## config.mk

```make
export PLATFORM = ihp-sg13g2
export DESIGN_NAME = instr_sequencer
export DESIGN_NICKNAME = d
export VERILOG_FILES = /design/src/rtl/instr_sequencer.sv
export SDC_FILE = /design/constraint.sdc
export NUM_CORES = 1
export LEC_CHECK = 0
export BUFFER_PORTS_ARGS = -buffer_cell sg13g2_buf_2
export CORE_MARGIN = 17
export CORE_UTILIZATION = 47
export CTS_BUF_LIST = sg13g2_buf_8
export CTS_CLUSTER_DIAMETER = 40
export DETAILED_ROUTE_END_ITERATION = 12
export PLACE_DENSITY = 0.8
export REMOVE_ABC_BUFFERS = 1
export SYNTH_ARGS = -nofsm -noshare
export SYNTH_HDL_FRONTEND = slang
export SYNTH_SLANG_ARGS = --single-unit
```

## constraint.sdc

```tcl
create_clock -name clk -period 1 [get_ports clk]
set_input_delay 0.2 -clock clk [delete_from_list [all_inputs] [get_ports clk]]
set_output_delay 0.2 -clock clk [all_outputs]
set_load 0.05 [all_outputs]
```

## src/rtl/instr_sequencer.sv

```systemverilog
// instr_sequencer: instruction register, decoder and Moore control FSM for the datapath (option: ILLEGAL_TRAP_EN)
module instr_sequencer (
  input  logic        clk,
  input  logic        reset,
  input  logic [15:0] in,
  input  logic        load,
  input  logic        s,
  output logic        w,
  output logic        illegal,
  output logic [2:0]  readnum,
  output logic [2:0]  writenum,
  output logic        write,
  output logic        loada,
  output logic        loadb,
  output logic        loadc,
  output logic        loads,
  output logic        asel,
  output logic        bsel,
  output logic [1:0]  shift,
  output logic [1:0]  ALUop,
  output logic [3:0]  vsel,
  output logic [15:0] sximm8,
  output logic [15:0] sximm5
);
  typedef enum logic [2:0] {
    WAIT, DECODE, WRITE_IMM, GET_A, GET_B, ALU, WRITE_REG
`ifdef ILLEGAL_TRAP_EN
    , HALT
`endif
  } state_t;
  state_t state, nxt;
  logic [15:0] ir;
  logic [2:0] opc, rn, rd, rm;
  logic [1:0] op;
  logic is_movi, is_mov, is_mvn, is_arith, is_cmp;
  assign opc = ir[15:13];
  assign op = ir[12:11];
  assign rn = ir[10:8];
  assign rd = ir[7:5];
  assign rm = ir[2:0];
  assign is_movi = opc == 3'b110 && op == 2'b10;
  assign is_mov = opc == 3'b110 && op == 2'b00;
  assign is_mvn = opc == 3'b101 && op == 2'b11;
  assign is_arith = opc == 3'b101 && op != 2'b11;
  assign is_cmp = opc == 3'b101 && op == 2'b01;
  // state register and IR; IR only accepts a new word while idle so an instruction in flight is stable
  always_ff @(posedge clk) begin
    if (reset) begin
      state <= WAIT;
      ir <= 16'h0000;
    end else begin
      state <= nxt;
      if (load && state == WAIT) ir <= in;
    end
  end
  // next-state: DECODE sees the word captured on the same edge that left WAIT
  always_comb begin
    nxt = WAIT;
    case (state)
      WAIT:      nxt = s ? DECODE : WAIT;
`ifdef ILLEGAL_TRAP_EN
      DECODE:    nxt = is_movi ? WRITE_IMM : (is_mov || is_mvn) ? GET_B : is_arith ? GET_A : HALT;
      HALT:      nxt = HALT;
`else
      DECODE:    nxt = is_movi ? WRITE_IMM : (is_mov || is_mvn) ? GET_B : is_arith ? GET_A : WAIT;
`endif
      GET_A:     nxt = GET_B;
      GET_B:     nxt = ALU;
      ALU:       nxt = is_cmp ? WAIT : WRITE_REG;
      default:   nxt = WAIT;
    endcase
  end
  assign w = state == WAIT;
`ifdef ILLEGAL_TRAP_EN
  assign illegal = state == HALT;
`else
  assign illegal = 1'b0;
`endif
  assign readnum = state == GET_A ? rn : rm;
  assign writenum = state == WRITE_IMM ? rn : rd;
  assign write = !reset && (state == WRITE_IMM || state == WRITE_REG);
  assign loada = !reset && state == GET_A;
  assign loadb = !reset && state == GET_B;
  assign loadc = !reset && state == ALU && !is_cmp;
  assign loads = !reset && state == ALU && is_cmp;
  assign asel = state == ALU && (is_mov || is_mvn);
  assign bsel = 1'b0;
  assign ALUop = (state == ALU && opc == 3'b101) ? op : 2'b00;
  assign vsel = state == WRITE_IMM ? 4'b0100 : 4'b0001;
  assign shift = ir[4:3];
  assign sximm8 = {{8{ir[7]}}, ir[7:0]};
  assign sximm5 = {{11{ir[4]}}, ir[4:0]};
endmodule

```

Word-level counts from Yosys, hierarchy flattened
Cells that the tools add are included.
Widths: inputs -> output; s select.
{"block": "classes", "n_eq_ne": 12, "n_mux": 10, "reduce_logical": 20}
{"cell": "$mux 3", "n": 6}
{"cell": "$eq 3x3->1 const B", "n": 5}
{"cell": "$pmux 3 s5", "n": 1}
{"cell": "$logic_and 1x1->1", "n": 14}
{"cell": "$eq 3x2->1 const B", "n": 2}
{"cell": "$eq 2x2->1 const B", "n": 2}
{"cell": "$mux 2", "n": 2}
{"cell": "$eq 3x1->1 const B", "n": 1}
{"cell": "$logic_not 3->1", "n": 1}
{"cell": "$eq 2x1->1 const B", "n": 1}
{"cell": "$logic_not 1->1", "n": 2}
{"cell": "$logic_not 2->1", "n": 1}
{"cell": "$logic_or 1x1->1", "n": 2}
{"cell": "$ne 2x2->1 const B", "n": 1}
{"cell": "$mux 1", "n": 1}
{"block": "word_totals", "register_bits": 19, "input_bits": 20, "output_inout_bits": 55}

Depth between registers and ports, before layout
Gate-level depths: netlist of run 1.
{"block": "depth", "depth_word": 6, "ltp_mapped": 7, "mapped_depth_nobuf": 4}

Worst setup path after synthesis of run 1
Ideal clock, no wire load.
{"block": "synth_path", "path_kind": "reg2out", "start": "register state[0]", "end": "output ALUop[1]", "arrival_ps": 980, "slack_ps": -180, "path_stages_with_launch": 4, "cell_sequence": "dfrbpq_1 -> nor2b_1 -> nand2_1 -> nor3_1"}
{"block": "synth_between", "elab_chain_len": 3}
{"item": "from (decl)", "line_no": "31", "source": "state_t state, nxt;"}
{"item": "from (signal assigned)", "line_no": "52", "source": "state <= nxt;"}
{"item": "$eq 3x3->1", "line_no": "88", "source": "assign ALUop = (state == ALU && opc == 3'b101) ? op : 2'b00;"}
{"item": "$logic_and 1x1->1", "line_no": "88"}
{"item": "$mux 2", "line_no": "88"}
{"item": "to (decl)", "line_no": "20", "source": "output logic [1:0] ALUop,"}
No other way between the ends.

Worst setup path after layout of run 1
{"block": "layout_path", "start": "register state[0]", "end": "output writenum[0]"}
{"block": "layout_between", "elab_chain_len": 2}
{"item": "$eq 3x2->1", "line_no": "80", "source": "assign writenum = state == WRITE_IMM ? rn : rd;"}
{"item": "$mux 3", "line_no": "80"}
{"item": "to (decl)", "line_no": "11", "source": "output logic [2:0] writenum,"}
No other way between the ends.

==> impl_metrics.json, run 1 <==
{
  "seq_area_um2": 941.7,
  "drc": 0,
  "finalCritPeriodShare_pct": 107.7,
  "fin_util_pct": 72.49,
  "cts_buffers": 5,
  "clk_path_buf_depth": 2,
  "cellLeakagePower_nw": 113.6,
  "numPortBuffers": 70,
  "ys.flop_type": "dfrbpq_1",
  "grt_util_all_layers_pct": 7.154,
  "hold_viol_final": 0,
  "slew_viol_final": 0,
  "synth_area_per_cell_um2": 14.08,
  "drt_iter0_markers": 70,
  "status": "finished, violations left",
  "rsz0062_at_grt": "true",
  "hold_class": "in2reg",
  "n_tap_cell": 0,
  "dpl_worst_slack_ps": -15.42,
  "dp_cells": 239,
  "cts_tree": "done",
  "dieArea_mm2": 0.01115,
  "cts.sinks": 19,
  "cts_max_level": 2,
  "netlist_area_mm2": 0.002408,
  "synth_seq_cells": 19,
  "worstPathRequired_ps": 800,
  "ys_warn_count": 1,
  "final_nets": 283,
  "fin_ws_ps": -76.76,
  "vias": 1246,
  "grt_pass1_vias": 1336,
  "cap_violations": 0,
  "routedWlPerCell_um": 21.14,
  "final_antenna_net_count": 0,
  "fill_cells": 223,
  "p_per_area_mw_per_mm2": 633.2,
  "max_freq_mhz": 928.7,
  "drive_gt1_share_pct": 48.09,
  "ys_types": 28,
  "area_growth_pct": 45.52,
  "drv_fanout": 0,
  "finalNonFillerCells": 262,
  "metal4_length_um": 105,
  "cts_root_buffer": "buf_8",
  "num_io_pins": 75,
  "fin_crit_ps": 1077,
  "dr.pass1.iters": 4,
  "peakVddDrop_mv": 6.180,
  "syn_inst": 171,
  "critPathBufInv": 2,
  "mostFrequentLayoutCell": "buf_2",
  "wl_metal3_mm": 2.332,
  "max_slew.worst_pin.slew_ps": 241.6,
  "clk_latency_ps": 140,
  "critPathKind": "reg2out",
  "initial_core_util_pct": 49.81,
  "wl_metal2_mm": 3.100,
  "grt_start_max_net_pins": 9,
  "final-setup-viol-count": 13,
  "crit_chain": "buf_1 > nor2_2 > mux2_1 > buf_8",
  "layout_common_cells": "buf_2 (58), buf_1 (33), nand2_1 (24)",
  "place_hpwl_mm": 4.324,
  "path_clk_slew_ps": 30,
  "drt-total-wl_mm": 5.538,
  "crit_path_max_fanout": 5,
  "power_mw": 2.219,
  "cts_hold_buf": 0,
  "crit_family": "multiplexers",
  "grt_pass1_wl_mm": 8.496,
  "fin_skew_ps": 1.280,
  "failed_checks": "negative setup slack",
  "maxSlewHeadroom_pct": 90.37,
  "antenna_cells": 0,
  "startpoint_type": "flop",
  "antenna_found_initial": 0,
  "end_kind": "output port",
  "grt_overflow": 0,
  "fp.dieW_um": 105.6,
  "core_area_mm2": 0.004834,
  "viasPerCell": 4.756,
  "place_congestion": 0.5899,
  "ys_seq_area_share_pct": 38.66,
  "multiInputGateArea_mm2": 0.001078,
  "dieHeight_um": 105.6,
  "rows": 18,
  "slowest_delay_ps": 220,
  "slowest_stage": "mux2_1",
  "tns_ps": -621.0,
  "cp.arrival_ps": 880
}
per-stage QoR:
step | cell area, um2 | hold WS [ps]
floorplan | 2134 | 249.9
global placement | 2945 | 310.0
detailed placement | 2945 | 311.6
CTS | 3402 | 221.2
global route | 3504 | 217.8
finish | 3504 | 224.0
layer usage:
metal   up-vias  track usage [%]  part of all wire, %
Metal5        -                0                    0
Metal4        0                0                  1.9
Metal3       13            10.86                   42
Metal2      540            18.74                   56
Metal1      693                -                    -
tightest hold or removal path: cells and delay by family:
family / cells / cell delay [ps]
buffers and inverters: 1 / 60
AO/OA/AOI/OAI: 1 / 40
AND/OR/NAND/NOR: 1 / 30
sequential cells by signal, indices dropped and copies added (netlist names):
register / cells
state: 3
ir: 16
synth_stat cells (2+ instances only):
master | instances | area (um2)
buf_1 | 41 | 297.6
nand2_1 | 26 | 188.7
dfrbpq_1 | 19 | 930.8
nand2_2 | 11 | 119.8
a21oi_2 | 10 | 145.2
a21oi_1 | 9 | 81.65
nor3_1 | 9 | 81.65
inv_1 | 7 | 38.10
mux2_1 | 6 | 108.9
and2_1 | 4 | 36.29
nand3_1 | 3 | 27.22
nor2_1 | 3 | 21.77
nor2b_1 | 3 | 27.22
nor4_1 | 3 | 32.66
a21o_1 | 2 | 25.40
buf_16 | 2 | 90.72
nand2b_1 | 2 | 18.14
cells by family after synthesis:
family	after synthesis	share of synthesized area, %
other	2	0.6029
AOI/OAI and AO/OA	23	11.30
buffers and inverters	52	19.29
and+or+nand+nor	69	25.62
muxes	6	4.522
DFF	19	38.66
area by class of cell:
cell class              instances  area share (%)
tie cells                      23           4.764
multi-input cells              98           30.76
inverters                       7           1.139
flip-flops and latches         19           26.88
clock inverters                 1          0.1554
clock buffers                   5           3.366
repair buffers                109           32.94
what timing repair did:
| item | CTS | global route |
|---|---|---|
| endpoints found under the hold margin | 0 | 0 |
| endpoints found under the setup margin | 16 | 35 |
| setup buffers | 13 | 4 |
| pin swaps | 8 | 5 |
| resized for setup | 42 | 13 |
path summary, 6_finish.rpt:
path	start	endpoint	slack [ps]	cells past startpoint
setup / recovery	state[0]	writenum[0]	-80	4
hold / removal	in[10]	ir[10]	220	3
setup reg to reg	state[1]	state[2]	-10	9
hold reg to reg	ir[10]	ir[10]	320	2
power breakdown:
group	switching [mW]	internal [mW]	total, mW
Clock	0.198	0.371	0.568
Sequential	0.0271	1.09	1.12
Combinational	0.349	0.180	0.530
No activity file was read; power rests on OpenSTA's default activity.
==> run 2: changes to the inputs <==
--- a/config.mk
+++ b/config.mk
@@ -7,11 +7,11 @@
 export LEC_CHECK = 0
 export BUFFER_PORTS_ARGS = -buffer_cell sg13g2_buf_2
 export CORE_MARGIN = 17
-export CORE_UTILIZATION = 47
+export CORE_UTILIZATION = 49
 export CTS_BUF_LIST = sg13g2_buf_8
 export CTS_CLUSTER_DIAMETER = 40
 export DETAILED_ROUTE_END_ITERATION = 12
-export PLACE_DENSITY = 0.8
+export PLACE_DENSITY = 0.83
 export REMOVE_ABC_BUFFERS = 1
 export SYNTH_ARGS = -nofsm -noshare
 export SYNTH_HDL_FRONTEND = slang
==> impl_metrics.json, run 2 (synthesized netlist as in run 1, its figures left out) <==
{
  "grt_overflow": 0,
  "hold_viol_final": 0,
  "num_io_pins": 75,
  "numPortBuffers": 70,
  "tns_ps": -1036,
  "antenna_cells": 0,
  "maxSlewHeadroom_pct": 91.54,
  "status": "finished, violations left",
  "finalCritPeriodShare_pct": 112.9,
  "design_area_mm2": 0.003558,
  "grt_util_all_layers_pct": 7.735,
  "final-setup-viol-count": 14,
  "fin_crit_ps": 1129,
  "power_mw": 2.245,
  "holdWs_ps": 227.0,
  "startpoint_type": "flop",
  "end_kind": "output port",
  "dieHeight_um": 104.1,
  "largestRegisters": "ir: 16 flops, state: 3 flops",
  "drv_fanout": 0,
  "vias": 1339,
  "fin_util_pct": 75.13,
  "cellLeakagePower_nw": 107.1,
  "grt_pass1_wl_mm": 8.812,
  "critPathKind": "reg2out",
  "drt-total-wl_mm": 6.125,
  "final_antenna_net_count": 0,
  "grt_start_max_net_pins": 9,
  "cts_tree": "done",
  "initial_core_util_pct": 50.84,
  "p_per_area_mw_per_mm2": 631.1,
  "drt_iter0_markers": 67,
  "cts_hold_buf": 0,
  "cts_root_buffer": "buf_8",
  "drc": 0,
  "mostFrequentLayoutCell": "buf_2",
  "largest_register_ffs": 16,
  "clk_latency_ps": 140,
  "antenna_found_initial": 0,
  "fin_skew_ps": 2.226,
  "routedWlPerCell_um": 23.47,
  "slew_viol_final": 0,
  "fp.dieW_um": 104.1,
  "rows": 18,
  "crit_path_max_fanout": 3,
  "place_hpwl_mm": 4.375,
  "cts.sinks": 19,
  "final_nets": 282,
  "dieArea_mm2": 0.01084,
  "peakVddDrop_mv": 9.460,
  "drive_gt1_share_pct": 51.72,
  "hold_class": "in2reg",
  "rsz0062_at_grt": "true",
  "dr.pass1.iters": 4,
  "cap_violations": 0,
  "n_tap_cell": 0,
  "cts_buffers": 5,
  "core_area_mm2": 0.004736,
  "area_growth_pct": 47.78,
  "fin_ws_ps": -128.8,
  "worstPathRequired_ps": 800,
  "cp.arrival_ps": 930,
  "viasPerCell": 5.130,
  "max_slew.worst_pin.slew_ps": 212.1,
  "place_area_mm2": 0.002977,
  "max_freq_mhz": 885.9,
  "regMostFlops": "ir",
  "path_clk_slew_ps": 30,
  "failed_checks": "negative setup slack",
  "layout_common_cells": "buf_2 (61), buf_1 (26), nand2_1 (24)",
  "cts_max_level": 2,
  "place_congestion": 0.5891,
  "grt_pass1_vias": 1293,
  "clk_path_buf_depth": 2
}
## run 2: cell types whose count changed in the layout (fill, tap and decap cells not counted), sizes merged
| cell | previous run | this run |
|---|---|---|
| buf | 114 | 113 |
## run 2: stage by stage
step | instances | setup WS [ps]
after CTS | 254 | -93.00
after detailed placement | 241 | 3.629
after floorplan | 147 | -1644
after global placement | 241 | 28.07
after global routing | 261 | -193.2
final | 261 | -128.8
## run 2: area by class of cell
class	instances	area, um2
Inverter	7	39.92
Tie cell	23	166.9
Clock buffer	5	117.9
Multi-Input combinational cell	98	1094
Sequential cell	19	941.7
Clock inverter	1	5.443
Timing Repair Buffer	108	1192
Fill cell	205	1178
## run 2: final timing paths
| path | slack (ps) | from | depth (start not counted) | end |
|---|---|---|---|---|
| setup / recovery | -130 | state[2] | 4 | readnum[1] |
| hold reg to reg | 320 | ir[15] | 2 | ir[15] |
| hold / removal | 230 | in[1] | 3 | ir[1] |
| setup reg to reg | 30 | state[1] | 7 | ir[4] |
## run 2: timing repair
action,CTS,global route
pin swaps,5,13
gates resized for setup,40,26
setup endpoints to repair,15,39
setup buffers,7,8
## run 2: per-layer routing
layer	track usage, %	up-vias	routed length (um)
Metal4	0	0	143
Metal2	21.56	621	3582
Metal5	0	-	0
Metal1	-	693	-
Metal3	10.82	25	2399
## run 2: worst max-delay path: stages (launching register included)
cell and delay [ps]:
dfrbpq_1 190, nand2b_2 150, or2_1 170, mux2_1 190, buf_8 100
## run 2: power by group
part | total [mW] | switching (mW) | internal, mW
logic | 0.554 | 0.362 | 0.192
clock network | 0.569 | 0.198 | 0.371
registers | 1.12 | 0.0291 | 1.09
==> run 3: changes to the inputs <==
--- a/config.mk
+++ b/config.mk
@@ -12,7 +12,9 @@
 export CTS_CLUSTER_DIAMETER = 40
 export DETAILED_ROUTE_END_ITERATION = 12
 export PLACE_DENSITY = 0.83
+export RECOVER_POWER = 100
 export REMOVE_ABC_BUFFERS = 1
+export SKIP_LAST_GASP = 1
 export SYNTH_ARGS = -nofsm -noshare
 export SYNTH_HDL_FRONTEND = slang
 export SYNTH_SLANG_ARGS = --single-unit
==> impl_metrics.json, run 3 (synthesized netlist as in run 1, its figures left out) <==
{
  "status": "finished, violations left",
  "failed_checks": "negative setup slack",
  "grt_start_max_net_pins": 9,
  "cts_tree": "done",
  "fin_skew_ps": 2.279,
  "layout_common_cells": "buf_1 (46), buf_2 (41), nand2_1 (24)",
  "end_kind": "output port",
  "clk_path_buf_depth": 2,
  "metal2_usage_pct": 21.24,
  "cts_max_level": 2,
  "drive_gt1_share_pct": 42.31,
  "dieHeight_um": 104.1,
  "routedWlPerCell_um": 23.54,
  "worstPathRequired_ps": 800,
  "p_per_area_mw_per_mm2": 641.2,
  "crit_chain": "nand2b_2 > or2_1 > mux2_1 > buf_8",
  "cp.arrival_ps": 930,
  "grt_overflow": 0,
  "maxSlewHeadroom_pct": 89.96,
  "initial_core_util_pct": 50.84,
  "critPathKind": "reg2out",
  "dr.pass1.iters": 4,
  "max_freq_mhz": 888.0,
  "cts_buffers": 5,
  "rsz0062_at_grt": "true",
  "metal4_usage_pct": 0,
  "antenna_cells": 0,
  "largest_register_ffs": 16,
  "grt_pass1_vias": 1295,
  "core_area_mm2": 0.004736,
  "slowest_delay_ps": 190,
  "rows": 18,
  "grt_util_all_layers_pct": 7.667,
  "startpoint_type": "flop",
  "clk_latency_ps": 140,
  "area_growth_pct": 43.63,
  "peakVddDrop_mv": 8.041,
  "metal3_usage_pct": 10.82,
  "fin_ws_ps": -126.2,
  "crit_family": "simple AND/OR/NAND/NOR gates",
  "fin_util_pct": 73.03,
  "fp.dieW_um": 104.1,
  "drt_iter0_markers": 100,
  "place_congestion": 0.5891,
  "max_slew.worst_pin.slew_ps": 251.7,
  "final-setup-viol-count": 15,
  "n_tap_cell": 0,
  "regMostFlops": "ir",
  "mostFrequentLayoutCell": "buf_1",
  "numPortBuffers": 70,
  "fin_crit_ps": 1126,
  "final_nets": 281,
  "drt-total-wl_mm": 6.121,
  "dieArea_mm2": 0.01084,
  "drc": 0,
  "place_hpwl_mm": 4.375,
  "grt_pass1_wl_mm": 8.733,
  "dpl_worst_slack_ps": 3.629,
  "viasPerCell": 5.115,
  "hold_viol_final": 0,
  "cellLeakagePower_nw": 108.2,
  "critPathBufInv": 1,
  "antenna_found_initial": 0,
  "cap_violations": 0,
  "tns_ps": -1103,
  "largestRegisters": "ir: 16 flops, state: 3 flops",
  "cts.sinks": 19,
  "crit_path_max_fanout": 3,
  "num_io_pins": 75,
  "drv_fanout": 0,
  "slowest_stage": "dfrbpq_1",
  "hold_class": "in2reg",
  "top_usage_layer": "Metal2",
  "cts_root_buffer": "buf_8",
  "slew_viol_final": 0,
  "path_clk_slew_ps": 30,
  "finalCritPeriodShare_pct": 112.6,
  "vias": 1330,
  "final_antenna_net_count": 0
}
run 3: changes by cell type in the layout (fill, tap and decap cells not counted), moves of 2 or more:
cell,before,now
nor3_2,7,5
buf_8,21,19
buf_2,61,41
buf_1,26,46
nor3_1,3,5
run 3: metal layers:
layer / vias up / wire, um / share of wire [%]
Metal3: 24 / 2415 / 39
Metal2: 617 / 3557 / 58
Metal1: 689 / - / -
Metal4: 0 / 149 / 2.4
Metal5: - / 0 / 0
run 3: final timing paths:
path | from | to | slack, ps | cells after the start
setup / recovery | state[2] | readnum[1] | -130 | 4
hold / removal | in[8] | ir[8] | 230 | 3
setup reg to reg | state[1] | ir[4] | 0 | 7
hold reg to reg | ir[15] | ir[15] | 320 | 2
run 3: report_power, final:
part           internal, mW  switching (mW)  total (mW)
Sequential             1.09          0.0290        1.12
Clock                 0.370           0.191       0.562
Combinational         0.174           0.358       0.533
Total                  1.64           0.579        2.22
run 3: cell type report:
| type | count | area [um2] |
|---|---|---|
| repair buffers | 107 | 1123 |
| flip-flops and latches | 19 | 941.7 |
| tie cells | 23 | 166.9 |
| multi-input cells | 98 | 1063 |
| fillers | 230 | 1277 |
| clock buffers | 5 | 117.9 |
| clock inverters | 1 | 5.443 |
| inverters | 7 | 39.92 |
run 3: through the flow:
stage / cells / instance area (um2) / total power [mW] / hold WS, ps
6_report: 260 / 3458 / 2.217 / 227.2
3_3_place_gp: 241 / 2977 / 1.609 / 308.2
2_1_floorplan: 147 / 2134 / 1.430 / 249.9
4_1_cts: 254 / 3335 / 2.208 / 221.0
5_1_grt: 260 / 3458 / 2.294 / 219.0
3_5_place_dp: 241 / 2977 / 1.614 / 314.8
run 3: what timing repair did:
action,4_1_cts,5_1_grt
setup buffers,7,6
pin swaps,4,12
hold buffers,0,0
resized for setup,33,28
endpoints found under the hold margin,0,0
setup endpoints to repair,15,39
run 3: tightest hold or removal path, stage by stage:
cell and delay, ps:
buf_2 60, nand2_2 30, a21oi_2 40
